**config.mk**
```make
export PLATFORM = ihp-sg13g2
export DESIGN_NAME = sync_updown_counter
export DESIGN_NICKNAME = d
export VERILOG_FILES = /design/src/rtl/sync_updown_counter.sv
export SDC_FILE = /design/constraint.sdc
export NUM_CORES = 1
export LEC_CHECK = 0
export BUFFER_PORTS_ARGS = -buffer_cell sg13g2_buf_2
export CAP_MARGIN = 30
export CORE_AREA = 18 18 81 84
export DETAILED_ROUTE_END_ITERATION = 8
export DIE_AREA = 0 0 99 102
export MAX_ROUTING_LAYER = Metal4
export PLACE_DENSITY = 0.49
export SLEW_MARGIN = 25
export SYNTH_ARGS = -nofsm -noshare
export SYNTH_HDL_FRONTEND = slang
export SYNTH_SLANG_ARGS = --single-unit
```
**constraint.sdc**
```tcl
create_clock -name clk -period 1 [get_ports clk]
set_clock_uncertainty 0.1 [all_clocks]
set_input_delay 0.1 -clock clk [delete_from_list [all_inputs] [get_ports clk]]
set_output_delay 0.1 -clock clk [all_outputs]
set_load 0.05 [all_outputs]
```
**src/rtl/sync_updown_counter.sv**
```systemverilog
// Synchronous up/down counter with programmable modulus, clear/load, wrap or saturate,
// terminal-count flag, one-cycle wrap pulse and sticky overflow flag.
module sync_updown_counter #(
  parameter int unsigned SIZE      = 4,
  parameter int unsigned MODULUS   = 16,
  parameter int unsigned RESET_VAL = 0
) (
  input  logic            clk,
  input  logic            rst,
  input  logic            en,
  input  logic            mode,
  input  logic            sat,
  input  logic            clr,
  input  logic            load,
  input  logic [SIZE-1:0] d,
  output logic [SIZE-1:0] q,
  output logic [SIZE-1:0] qbar,
  output logic            tc,
  output logic            wrap,
  output logic            ovf
);

  // One extra bit so MODULUS == 2**SIZE stays representable in compares.
  localparam int unsigned     W       = SIZE + 1;
  localparam longint unsigned MOD_L   = 64'(MODULUS);
  localparam longint unsigned LIMIT_L = 64'd1 << SIZE;
  localparam logic [W-1:0]    MOD_W   = W'(MODULUS);
  localparam logic [W-1:0]    TOP_W   = W'(MODULUS - 1);
  localparam logic [SIZE-1:0] TOP_Q   = SIZE'(MODULUS - 1);
  localparam logic [SIZE-1:0] RST_Q   = SIZE'(RESET_VAL);

  if (MODULUS < 2 || MOD_L > LIMIT_L || RESET_VAL >= MODULUS) begin : g_bad_params
    $error("sync_updown_counter: illegal SIZE/MODULUS/RESET_VAL combination");
  end

  logic [W-1:0]    q_ext;
  logic [W-1:0]    d_ext;
  logic            at_top;
  logic            at_zero;
  logic [SIZE-1:0] q_nxt;
  logic            wrap_nxt;
  logic            ovf_nxt;

  assign q_ext   = {1'b0, q};
  assign d_ext   = {1'b0, d};
  assign at_top  = (q_ext == TOP_W);
  assign at_zero = (q_ext == W'(0));

  // Next state: clr > load > en.
  always_comb begin
    q_nxt    = q;
    wrap_nxt = 1'b0;
    ovf_nxt  = ovf;
    if (clr) begin
      q_nxt   = '0;
      ovf_nxt = 1'b0;
    end else if (load) begin
      q_nxt = (d_ext < MOD_W) ? d : TOP_Q;
    end else if (en) begin
      if (mode) begin
        if (!at_top) begin
          q_nxt = SIZE'(q_ext + W'(1));
        end else begin
          ovf_nxt = 1'b1;
          if (!sat) begin
            q_nxt    = '0;
            wrap_nxt = 1'b1;
          end
        end
      end else begin
        if (!at_zero) begin
          q_nxt = SIZE'(q_ext - W'(1));
        end else begin
          ovf_nxt = 1'b1;
          if (!sat) begin
            q_nxt    = TOP_Q;
            wrap_nxt = 1'b1;
          end
        end
      end
    end
  end

  always_ff @(posedge clk or negedge rst) begin
    if (!rst) begin
      q    <= RST_Q;
      wrap <= 1'b0;
      ovf  <= 1'b0;
    end else begin
      q    <= q_nxt;
      wrap <= wrap_nxt;
      ovf  <= ovf_nxt;
    end
  end

  assign qbar = ~q;
  assign tc   = mode ? at_top : at_zero;

endmodule

```
Yosys cells after proc, flatten, opt, wreduce, memory -nomap -nowiden. Index checks and enable logic that the tools add are counted. W data, S select, Z words.

Bitwise operators: 1. Order comparisons: 1. Multiplexer cells: 23. Reductions and logical operators: 6. Equality and inequality tests: 5. $add $sub $neg: 2.

Operators with widths (number): $mux W4 (9); $mux W1 (14); $ne A5 B5 Y1 const B (2); $reduce_bool A3 Y1 (2); $logic_not A5 Y1 (1); $lt A4 B5 Y1 const B (1); $add A4 B1 Y4 const B (1); $eq A4 B4 Y1 const B (1); $not A4 Y4 (1); $reduce_and A4 Y1 (1); $sub A4 B1 Y4 const B (1); $ne A3 B1 Y1 const B (1); $reduce_and A3 Y1 (1); $ne A2 B2 Y1 const B (1); $reduce_bool A2 Y1 (1).

Input bits: 11. Output and inout port bits: 11. Word-level logic and storage cells: 41. Register bits after elaboration: 6.

Longest topological paths before layout. Gate-level depths: netlist of run 1.

Word-level depth: 6. Depth in mapped cells: 5. Mapped depth without buffers: 4.

Worst setup path after synthesis of run 1. Ideal clock, no wire load.

Kind: register to register. Start: register q[3]. End: register wrap. Data required time: 768 ps. Setup time: 132 ps. Setup slack: -316 ps. Path buffers: 0. Period minus slack after synthesis: 1316 ps. Arrival: 1084 ps. Stages on the path, launching flop included: 5. Cells stage by stage: dfrbpq_1 -> inv_1 -> mux2_2 -> nand3_1 -> nor3_1.

Cells in the longest elaborated chain, start to end: 6. Elaborated cells on any way between the ends: 8. Classes of those cells: eq/ne: 1; mux: 6; reduce/logical: 1.

RTL lines: from (decl) (RTL line 16) `output logic [SIZE-1:0] q,`; from (signal assigned) (RTL line 90) `q <= q_nxt;`; $eq A4 B4 Y1 / $logic_not A5 Y1 (equally long branches) (RTL line 46, 47); $mux W1 (on tied branches) (RTL line 61, 71); $mux W1 (*) (RTL line 60) `if (mode) begin`; $mux W1 (*) (RTL line 59) `end else if (en) begin`; $mux W1 (*) (RTL line 57) `end else if (load) begin`; $mux W1 (*) (RTL line 54) `if (clr) begin`; via wrap_nxt (RTL line 41) `logic wrap_nxt;`; to (signal assigned) (RTL line 91) `wrap <= wrap_nxt;`; to (decl) (RTL line 19) `output logic wrap,`.

The timed path passes the listed nets; every way through them passes the cells marked *. A chain may end at the register's enable or synchronous reset.

Worst setup path in the final report of run 1.
Start: register q[1]. End: register q[3].

Cells in the longest elaborated chain, start to end: 6. Elaborated cells on any way between the ends: 13. Classes of those cells: add/sub: 2; eq/ne: 3; mux: 6; reduce/logical: 2.

RTL lines: $sub A4 B1 Y4 (tied with other cells) (RTL line 72) `q_nxt = SIZE'(q_ext - W'(1));`; $mux W4 (on tied branches) (RTL line 71, 61); $mux W4 (RTL line 60); $mux W4 (RTL line 59); $mux W4 (RTL line 57); $mux W4 (RTL line 54).

Several ways; a longest one is shown, not always the timed one. The select of a mux whose other input is x is not followed.

==> metrics.md, run 1 <==
| Metric | Value |
|---|---|
| Hold WC Path Type | `in2reg` |
| Via Count | `455` |
| Total track usage | `0.0383` |
| Clock transition at the registers of the reported paths | `0.04 ns` |
| Slew Limit Fails | `0` |
| Num rows | `17` |
| Pin count of the biggest net entering global routing | `9` |
| Min cycle time layout | `1.00 ns` |
| Sw Ratio | `0.265` |
| Starting DRC count in detailed routing | `18` |
| Worst-path fanout max | `7` |
| Antenna violation net count after detailed routing | `0` |
| Static leakage | `about 190 nW` |
| Post-synth top area cell | `dfrbpq_1` |
| Top-count cell post-synth | `inv_1` |
| Clock tree buffer depth | `2` |
| Antenna diodes | `0` |
| Drt total wl | `1920 um` |
| Non-filler cells, final | `85` |
| Fin Hold WS | `about 0.043 ns` |
| Switch Pwr | `0.177 mW` |
| Cell count after placement | `80` |
| Insertion delay to the later sink of the worst-skew pair | `roughly 0.15 ns` |
| CTS Buf Count | `3` |
| Ys Warns | `1` |
| Worst slew pin tran | `0.128 ns` |
| Fin nets | `97` |
| Die Height | `102 um` |
| Max transition margin | `0.949` |
| Fin. Hold Viols | `0` |
| PortBufs | `21` |
| Hpwl dp | `around 1700 um` |
| DRC | `0` |
| Fin Setup TNS | `-0.00349 ns` |
| First-pass GRT wire length | `between 2000 and 3000 um` |
| R2R depth | `5` |
| Core Util, Final | `0.276` |
| Synth Register Bits | `6` |
| Most common library cells after synthesis | `8 x inv_1, 6 x dfrbpq_1, 6 x o21ai_1` |
| Failing checks | `negative setup slack` |
| Avg Inst Size Synth | `15.0 um^2` |
| Clock Root Buffer | `buf_2` |
| Post-Syn Instances | `50` |
| Logic pwr share | `0.279` |
| Die area | `0.0101 mm^2` |
| Mapped Area | `748 um^2` |
| RSZ-0062 raised after global routing | `true` |
| Total grt overflow | `0` |
| Share of power burned in registers | `0.530` |
| WL/cell | `22.6 um` |
| Fillers | `292` |
| Max Freq | `997 MHz` |
| I/O pins | `22` |
| Number of tapcells | `0` |
| CP arrival | `0.93 ns` |
| Status | `complete, but fails checks` |
| Unique masters post-synth | `21` |
| Initial antenna violation count | `0` |
| Area Overhead vs Synth | `48.3%` |
| VDD IR max | `0.00287 V` |
| Clock power share | `0.191` |
| Setup repair bufs after CTS | `0` |
| Internal power contribution | `0.492 mW` |
| Die Width | `99 um` |
| Pwr dens | `~600 mW/mm^2` |
| Worst Setup End Kind | `flop` |
| Design Power | `around 0.67 mW` |
| Sequential-to-total area share from yosys stat | `0.393` |
| Gp weighted congestion | `0.565` |
| Mapped Nets | `61` |
| Post-synth top area share | `0.393` |
| Share of cells above drive strength 1 | `0.447` |
| Worst Setup Start Kind | `flop` |
| CTS Sinks | `6` |
| Drt pass-1 iters | `3` |
| Core Footprint | `between 0.004 and 0.005 mm^2` |
| Final setup vio count | `1` |
| CTS H-tree lvls | `1` |
| Ys flop type | `dfrbpq_1` |
| Starting density of the core | `0.186` |
| Area contributors post-synth | `dfrbpq_1 39%, o21ai_1 7.3%, a21oi_1 6.1%, and4_1 5.8%, inv_1 5.8%` |
| Worst path required time | `0.93 ns` |
| Period utilization | `1.00` |
| Drt via density | `5.35` |
| Crit Path Category | `reg2reg` |
| Hold path depth | `3` |
| Setup ws final | `-0.00349 ns` |
| Vias in the first global route | `480` |
| Max_cap viols | `0` |
| Pins over their fanout limit | `0` |
| CTS tree | `built` |
## area by class of cell
type                       instances  area (um^2)  area share
clock buffer                       4         34.5      0.0311
inverter                           8         45.4      0.0409
timing repair buffer              32          330       0.298
sequential                         6          301       0.272
multi-input combinational         35          397       0.358
## final timing paths
path                       startpoint   end  slack (ns)
max                              q[1]  q[3]      -0.003
max reg2reg                      q[1]  q[3]      -0.003
min reg2reg                       ovf   ovf        0.20
min                                en  wrap        0.04
max in group asynchronous         rst  q[2]        0.70
min in group asynchronous         rst  q[3]        0.07
## power groups by stage
stage	registers (mW)	logic [mW]	clock network [mW]
2_1_floorplan	0.382	0.0836	0
3_3_place_gp	0.357	0.171	0
3_5_place_dp	0.357	0.172	0
4_1_cts	0.354	0.180	0.130
5_1_grt	0.355	0.201	0.144
6_report	0.354	0.187	0.128
## timing repair
item                       CTS  global route
gates resized for setup      2             3
hold endpoints to repair     3             0
setup endpoints to repair    1             5
pin swaps                    2             2
hold buffers                 1             0
## registers in the layout, indices dropped and copies added, names as in the netlist
signal  flops
q           4
ovf         1
wrap        1
## stage by stage
step	cell area [um^2]	setup slack, ns
2_1_floorplan	767	-0.161
3_3_place_gp	1010	-0.0116
3_5_place_dp	1010	-0.0240
4_1_cts	1080	0.000127
5_1_grt	1110	-0.0461
6_report	1110	-0.00349
## logic make-up after synthesis
| logic type | synth area share |
|---|---|
| AND/OR/NAND/NOR | 0.267 |
| buffers and inverters | 0.0898 |
| XOR/XNOR | 0.0388 |
| multiplexers | 0.0267 |
| AO/OA/AOI/OAI | 0.184 |
| flip-flops | 0.393 |
## per-layer routing
metal	up-vias	track usage	routed length [um]
Metal5	-	-	0
Metal1	255	-	-
Metal4	0	0.00141	29
Metal3	5	0.0453	891
Metal2	195	0.0663	1000
## placed cells by master (no fill, tap or decap), types with 2 or more instances in the layout
cell	Yosys	routed
a21oi_1	5	5
and4_1	3	3
buf_1	0	7
buf_2	0	25
buf_8	1	3
dfrbpq_1	6	2
dfrbpq_2	0	4
inv_1	8	7
nand2_1	3	3
nand3_1	2	2
nor3_1	2	2
nor3_2	2	2
o21ai_1	6	6
xnor2_1	2	2
## worst max-delay path, stage by stage (launching register included)
cell,delay [ns]
dfrbpq_2,0.20
buf_8,0.08
or4_2,0.23
o21ai_1,0.11
a22oi_1,0.09
a21oi_1,0.07
Note: power is estimated with default switching activity, not from simulation.
==> run 2: changes to the inputs <==
Settings changed: SETUP_SLACK_MARGIN from default to 0.05.
==> metrics.md, run 2 (synthesized netlist as in run 1, its figures left out) <==
| Metric | Value |
|---|---|
| FF+latch area | `301 um^2` |
| Final setup vio count | `0` |
| Fillers | `292` |
| Share of cells above drive strength 1 | `0.447` |
| DP Area | `0.00101 mm^2` |
| Num rows | `17` |
| I/O pins | `22` |
| Total grt overflow | `0` |
| Pin count of the biggest net entering global routing | `9` |
| DRC | `0` |
| Max transition margin | `0.949` |
| Metal4 wire length | `27 um` |
| Drt pass-1 iters | `2` |
| Clock power share | `0.191` |
| Worst Setup Start Kind | `flop` |
| CTS Sinks | `6` |
| Area Overhead vs Synth | `48.3%` |
| Fin Hold WS | `0.0420 ns` |
| Antenna violation net count after detailed routing | `0` |
| Area of the multi-input gates | `397 um^2` |
| Max_cap viols | `0` |
| CP arrival | `0.93 ns` |
| Core Footprint | `0.00401 mm^2` |
| Fin. Hold Viols | `0` |
| Setup repair bufs after CTS | `0` |
| RR Startpoint | `q[1]` |
| PortBufs | `21` |
| Hpwl dp | `1650 um` |
| Crit-path max cell delay | `0.23 ns` |
| Slowest CP cell | `or4_2` |
| Period utilization | `0.998` |
| Drt total wl | `approximately 1900 um` |
| VDD IR max | `between 0.002 and 0.003 V` |
| Clock transition at the registers of the reported paths | `0.04 ns` |
| CTS tree | `built` |
| Slew Limit Fails | `0` |
| Logic pwr share | `0.279` |
| Pwr dens | `between 600 and 700 mW/mm^2` |
| Total track usage | `0.0383` |
| Top Registers | `q: 4 flops, ovf: 1 flops, wrap: 1 flops` |
| Setup crit start | `q[1]` |
| Design area | `0.00111 mm^2` |
| Bufs and invs on worst path | `1` |
| Static leakage | `185 nW` |
| Drt via density | `~5.3` |
| Number of flip-flops in the largest register | `4` |
| Clock Root Buffer | `buf_2` |
| Worst-path fanout max | `7` |
| Sw Ratio | `0.265` |
| Status | `completed` |
| Die area | `0.0101 mm^2` |
| Initial antenna violation count | `0` |
| Family with the most delay on the worst path | `compound AO/OA/AOI/OAI gates` |
| Antenna diodes | `0` |
| Share of power burned in registers | `0.530` |
| Worst slew pin tran | `0.127 ns` |
| Internal power contribution | `0.492 mW` |
| Hold WC Path Type | `in2reg` |
| CP Cell Sequence | `buf_8, or4_2, o21ai_1, a22oi_1, a21oi_1` |
| Min-delay src | `en` |
| Dpl ws | `-0.0240 ns` |
| WL/cell | `around 23 um` |
| Max Freq | `1000 MHz` |
| Via Count | `454` |
| Most common cell after layout, fill and taps aside | `buf_2` |
| Worst path required time | `0.93 ns` |
| Fin Setup TNS | `0 ns` |
| Starting density of the core | `0.186` |
| Metal2 wire length | `1010 um` |
| Setup ws final | `0.00160 ns` |
| Most flops, register | `q` |
| CTS Buf Count | `3` |
| Commonest cells after routing, fill and taps aside | `25 x buf_2, 7 x inv_1, 7 x buf_1` |
| CTS H-tree lvls | `1` |
| Die Width | `99 um` |
| Core Util, Final | `0.276` |
| Pins over their fanout limit | `0` |
| Fin nets | `97` |
| Worst Setup End Kind | `flop` |
| Starting DRC count in detailed routing | `19` |
| Reg2Reg Setup Slack | `0.002 ns` |
| Min cycle time layout | `around 1 ns` |
| Insertion delay to the later sink of the worst-skew pair | `0.15 ns` |
| Gp weighted congestion | `approximately 0.56` |
| Vias in the first global route | `about 480` |
| Crit Path Category | `reg2reg` |
| Die Height | `102 um` |
| First-pass GRT wire length | `2970 um` |
| Metal3 wire length | `894 um` |
| Number of tapcells | `0` |
| Clock tree buffer depth | `2` |
| RSZ-0062 raised after global routing | `true` |
| Switch Pwr | `roughly 0.18 mW` |
-- run 2: cell counts in the layout (fill, tap and decap cells not counted) --
No cell type changed its count.
-- run 2: tightest hold or removal path, cell delays in order --
cell and delay [ns]:
buf_2 0.07, nand3_1 0.06, nor3_1 0.04
-- run 2: cell type report --
cell class,instances,area share
Sequential cell,6,0.272
Timing Repair Buffer,32,0.298
Clock buffer,4,0.0311
Multi-Input combinational cell,35,0.358
Inverter,8,0.0409
-- run 2: layer usage --
metal	track usage	part of all wire
Metal2	0.0668	0.52
Metal3	0.0450	0.46
Metal4	0.00141	0.014
Metal5	-	0
-- run 2: worst paths after layout --
check / depth (start not counted) / endpoint
max in group asynchronous: 1 / q[2]
setup / recovery: 5 / q[3]
hold reg to reg: 2 / ovf
hold / removal: 3 / wrap
setup reg to reg: 5 / q[3]
min in group asynchronous: 1 / q[3]
-- run 2: power groups by stage --
| stage | combinational (mW) | sequential, mW | clock [mW] |
|---|---|---|---|
| 6_report | 0.187 | 0.354 | 0.128 |
| 5_1_grt | 0.201 | 0.355 | 0.144 |
| 4_1_cts | 0.187 | 0.354 | 0.130 |
| 3_5_place_dp | 0.172 | 0.357 | 0 |
| 3_3_place_gp | 0.171 | 0.357 | 0 |
| 2_1_floorplan | 0.0836 | 0.382 | 0 |
-- run 2: what timing repair did --
action | 4_1_cts | 5_1_grt
resized for setup | 5 | 0
endpoints found under the hold margin | 3 | 3
setup endpoints to repair | 5 | 7
pin swaps | 5 | 1
-- run 2: stage by stage --
step,power (mW),instances
after floorplan,0.466,50
after global placement,0.528,80
after detailed placement,0.529,80
after CTS,0.671,84
after global routing,0.700,85
final,0.669,85
==> run 3: changes to the inputs <==
Settings changed: ABC_AREA from default to 1.
==> metrics.md, run 3 <==
| Metric | Value |
|---|---|
| Unique masters post-synth | `14` |
| Drt pass-1 iters | `4` |
| Failing checks | `negative setup slack` |
| Ys flop type | `dfrbpq_1` |
| R2R depth | `9` |
| Most flops, register | `q` |
| Post-synth top area cell | `dfrbpq_1` |
| Min-delay src | `clr` |
| Via Count | `about 500` |
| PortBufs | `21` |
| Reg2Reg Setup Slack | `-0.02 ns` |
| Post-Syn Instances | `60` |
| Number of flip-flops in the largest register | `4` |
| I/O pins | `22` |
| Total grt overflow | `0` |
| Mux contribution to synthesized area | `0` |
| WL/cell | `20.3 um` |
| Fin Hold WS | `0.00822 ns` |
| Number of tapcells | `0` |
| Largest family of logic cells by synthesized area | `simple AND/OR/NAND/NOR gates` |
| Share of cells above drive strength 1 | `0.480` |
| Clock power share | `0.166` |
| CTS H-tree lvls | `1` |
| Share of power burned in registers | `0.489` |
| Antenna violation net count after detailed routing | `0` |
| Final setup vio count | `3` |
| Endpoint of the worst hold path | `ovf` |
| Pins over their fanout limit | `0` |
| Max transition margin | `0.939` |
| Avg Inst Size Synth | `around 13 um^2` |
| Clock transition at the registers of the reported paths | `0.04 ns` |
| DP Area | `0.00101 mm^2` |
| Dpl ws | `0.00237 ns` |
| Worst Setup Start Kind | `flop` |
| Vias in the first global route | `519` |
| Commonest cells after routing, fill and taps aside | `24 x buf_2, 14 x nand3_1, 12 x buf_1` |
| Total track usage | `0.0397` |
| Simple-Gate Fraction of Synth Area | `0.450` |
| Hpwl dp | `1580 um` |
| Area of the multi-input gates | `425 um^2` |
| Setup ws final | `-0.0187 ns` |
| Top Registers | `q: 4 flops, ovf: 1 flops, wrap: 1 flops` |
| Min cycle time layout | `a little over 1 ns` |
| Initial antenna violation count | `0` |
| XOR/XNOR share of the synthesized area | `0.0191` |
| Period utilization | `1.02` |
| Max_cap viols | `0` |
| CP arrival | `0.95 ns` |
| Sw Ratio | `0.313` |
| Mapped Area | `758 um^2` |
| Drt total wl | `roughly 2000 um` |
| FF+latch area | `301 um^2` |
| Worst slew pin tran | `0.153 ns` |
| Fin nets | `between 100 and 150` |
| Gp weighted congestion | `0.544` |
| Logic pwr share | `0.345` |
| Worst-path fanout max | `5` |
| Internal power contribution | `0.527 mW` |
| RR Startpoint | `q[0]` |
| Sequential-to-total area share from yosys stat | `0.388` |
| Core Footprint | `about 0.004 mm^2` |
| Drt via density | `5.06` |
| Clock tree buffer depth | `2` |
| CTS Buf Count | `3` |
| Starting density of the core | `0.189` |
| Hold path depth | `2` |
| VDD IR max | `0.00121 V` |
| Most common cell after layout, fill and taps aside | `buf_2` |
| DRC | `0` |
| Worst path required time | `0.93 ns` |
| Metal4 wire length | `13 um` |
| Area contributors post-synth | `dfrbpq_1 39%, nand3_1 17%, nand2_1 12%, nand2_2 8.6%, inv_1 5.0%` |
| Die Height | `102 um` |
| First-pass GRT wire length | `roughly 3200 um` |
| Status | `complete, but fails checks` |
| Compound-Gate Fraction of Synth Area | `0.0598` |
| RSZ-0062 raised after global routing | `true` |
| Hold WC Path Type | `in2reg` |
| Fillers | `287` |
| Top-count cell post-synth | `nand3_1` |
| Worst Setup End Kind | `flop` |
| Static leakage | `184 nW` |
| Pwr dens | `approximately 670 mW/mm^2` |
| Die area | `~0.010 mm^2` |
| Die Width | `99 um` |
| Slew Limit Fails | `0` |
| Area Overhead vs Synth | `51.7%` |
| CTS tree | `built` |
| CTS Sinks | `6` |
| Insertion delay to the later sink of the worst-skew pair | `0.15 ns` |
| Crit Path Category | `reg2reg` |
| Fin. Hold Viols | `0` |
| Core Util, Final | `0.287` |
| Synth Register Bits | `6` |
| Design area | `0.00115 mm^2` |
| Switch Pwr | `~0.24 mW` |
| Metal3 wire length | `926 um` |
| FF-to-FF End | `q[0]` |
| Starting DRC count in detailed routing | `21` |
| Ys Warns | `1` |
| Metal2 wire length | `roughly 1000 um` |
| Pin count of the biggest net entering global routing | `8` |
| Max Freq | `982 MHz` |
| Num rows | `17` |
| Antenna diodes | `0` |
| Mapped Nets | `71` |
| Post-synth top area share | `0.388` |
| Clock Root Buffer | `buf_2` |
| Most common library cells after synthesis | `14 x nand3_1, 13 x nand2_1, 7 x inv_1` |
-- run 3: changes by cell type after synthesis, moves of 2 or more --
cell,previous run,this run
and4_1,3,0
nor2_2,0,2
nand2_1,3,13
nand2_2,0,6
o21ai_1,6,4
nor2_1,0,2
a21oi_1,5,1
nor3_2,2,0
nor3_1,2,0
nand3_1,2,14
-- run 3: timing repair --
| action | 4_1_cts | 5_1_grt |
|---|---|---|
| setup buffers | 4 | 4 |
| hold endpoints to repair | 1 | 0 |
| pin swaps | 5 | 7 |
| resized for setup | 3 | 5 |
| hold buffers | 1 | 0 |
| endpoints found under the setup margin | 6 | 7 |
-- run 3: how the worst max path moves through the flow --
stage	startpoint	to	slack [ns]	cells past startpoint
6_report	q[0]	q[0]	-0.02	9
5_1_grt	q[0]	q[0]	-0.09	9
4_1_cts	q[0]	tc	-0.002	5
3_5_place_dp	q[1]	q[3]	0.002	8
3_3_place_gp	q[1]	q[3]	0.007	9
2_1_floorplan	q[1]	wrap	-0.1	7
-- run 3: logic make-up after synthesis --
family | Yosys count
simple gates | 39
buf+inv | 9
flops | 6
compound gates | 5
xor+xnor | 1
-- run 3: routing by layer --
layer | global-route usage | share of wire | vias up
Metal3 | 0.0468 | 0.47 | 4
Metal5 | - | 0 | -
Metal4 | 0 | 0.0065 | 0
Metal2 | 0.0705 | 0.53 | 220
Metal1 | - | - | 272
-- run 3: area by class of cell --
| cell class | count | share of cell area |
|---|---|---|
| flip-flops and latches | 6 | 0.262 |
| multi-input cells | 45 | 0.369 |
| clock buffers | 4 | 0.0300 |
| inverters | 9 | 0.0694 |
| repair buffers | 34 | 0.270 |
-- run 3: power by group through the flow --
stage	registers [mW]	logic, mW	clock network, mW
after floorplan	0.416	0.118	0
after global placement	0.382	0.229	0
after detailed placement	0.383	0.229	0
after CTS	0.377	0.256	0.128
after global routing	0.379	0.286	0.140
final	0.376	0.265	0.128
-- run 3: through the flow --
| step | instances | power (mW) | setup TNS [ns] |
|---|---|---|---|
| final | 98 | 0.768 | -0.0317 |
| after global routing | 98 | 0.804 | -0.397 |
| after CTS | 94 | 0.760 | -0.00154 |
| after detailed placement | 85 | 0.612 | 0 |
| after global placement | 85 | 0.611 | 0 |
| after floorplan | 60 | 0.534 | -0.281 |
-- run 3: worst max-delay path, stage by stage (launching register included) --
cell,delay (ns)
dfrbpq_2,0.21
nand2_2,0.07
nor2_2,0.08
nand2_2,0.06
nand2_2,0.04
nand3_1,0.08
nand2_2,0.07
buf_1,0.08
nand3_1,0.07
nand2_1,0.05
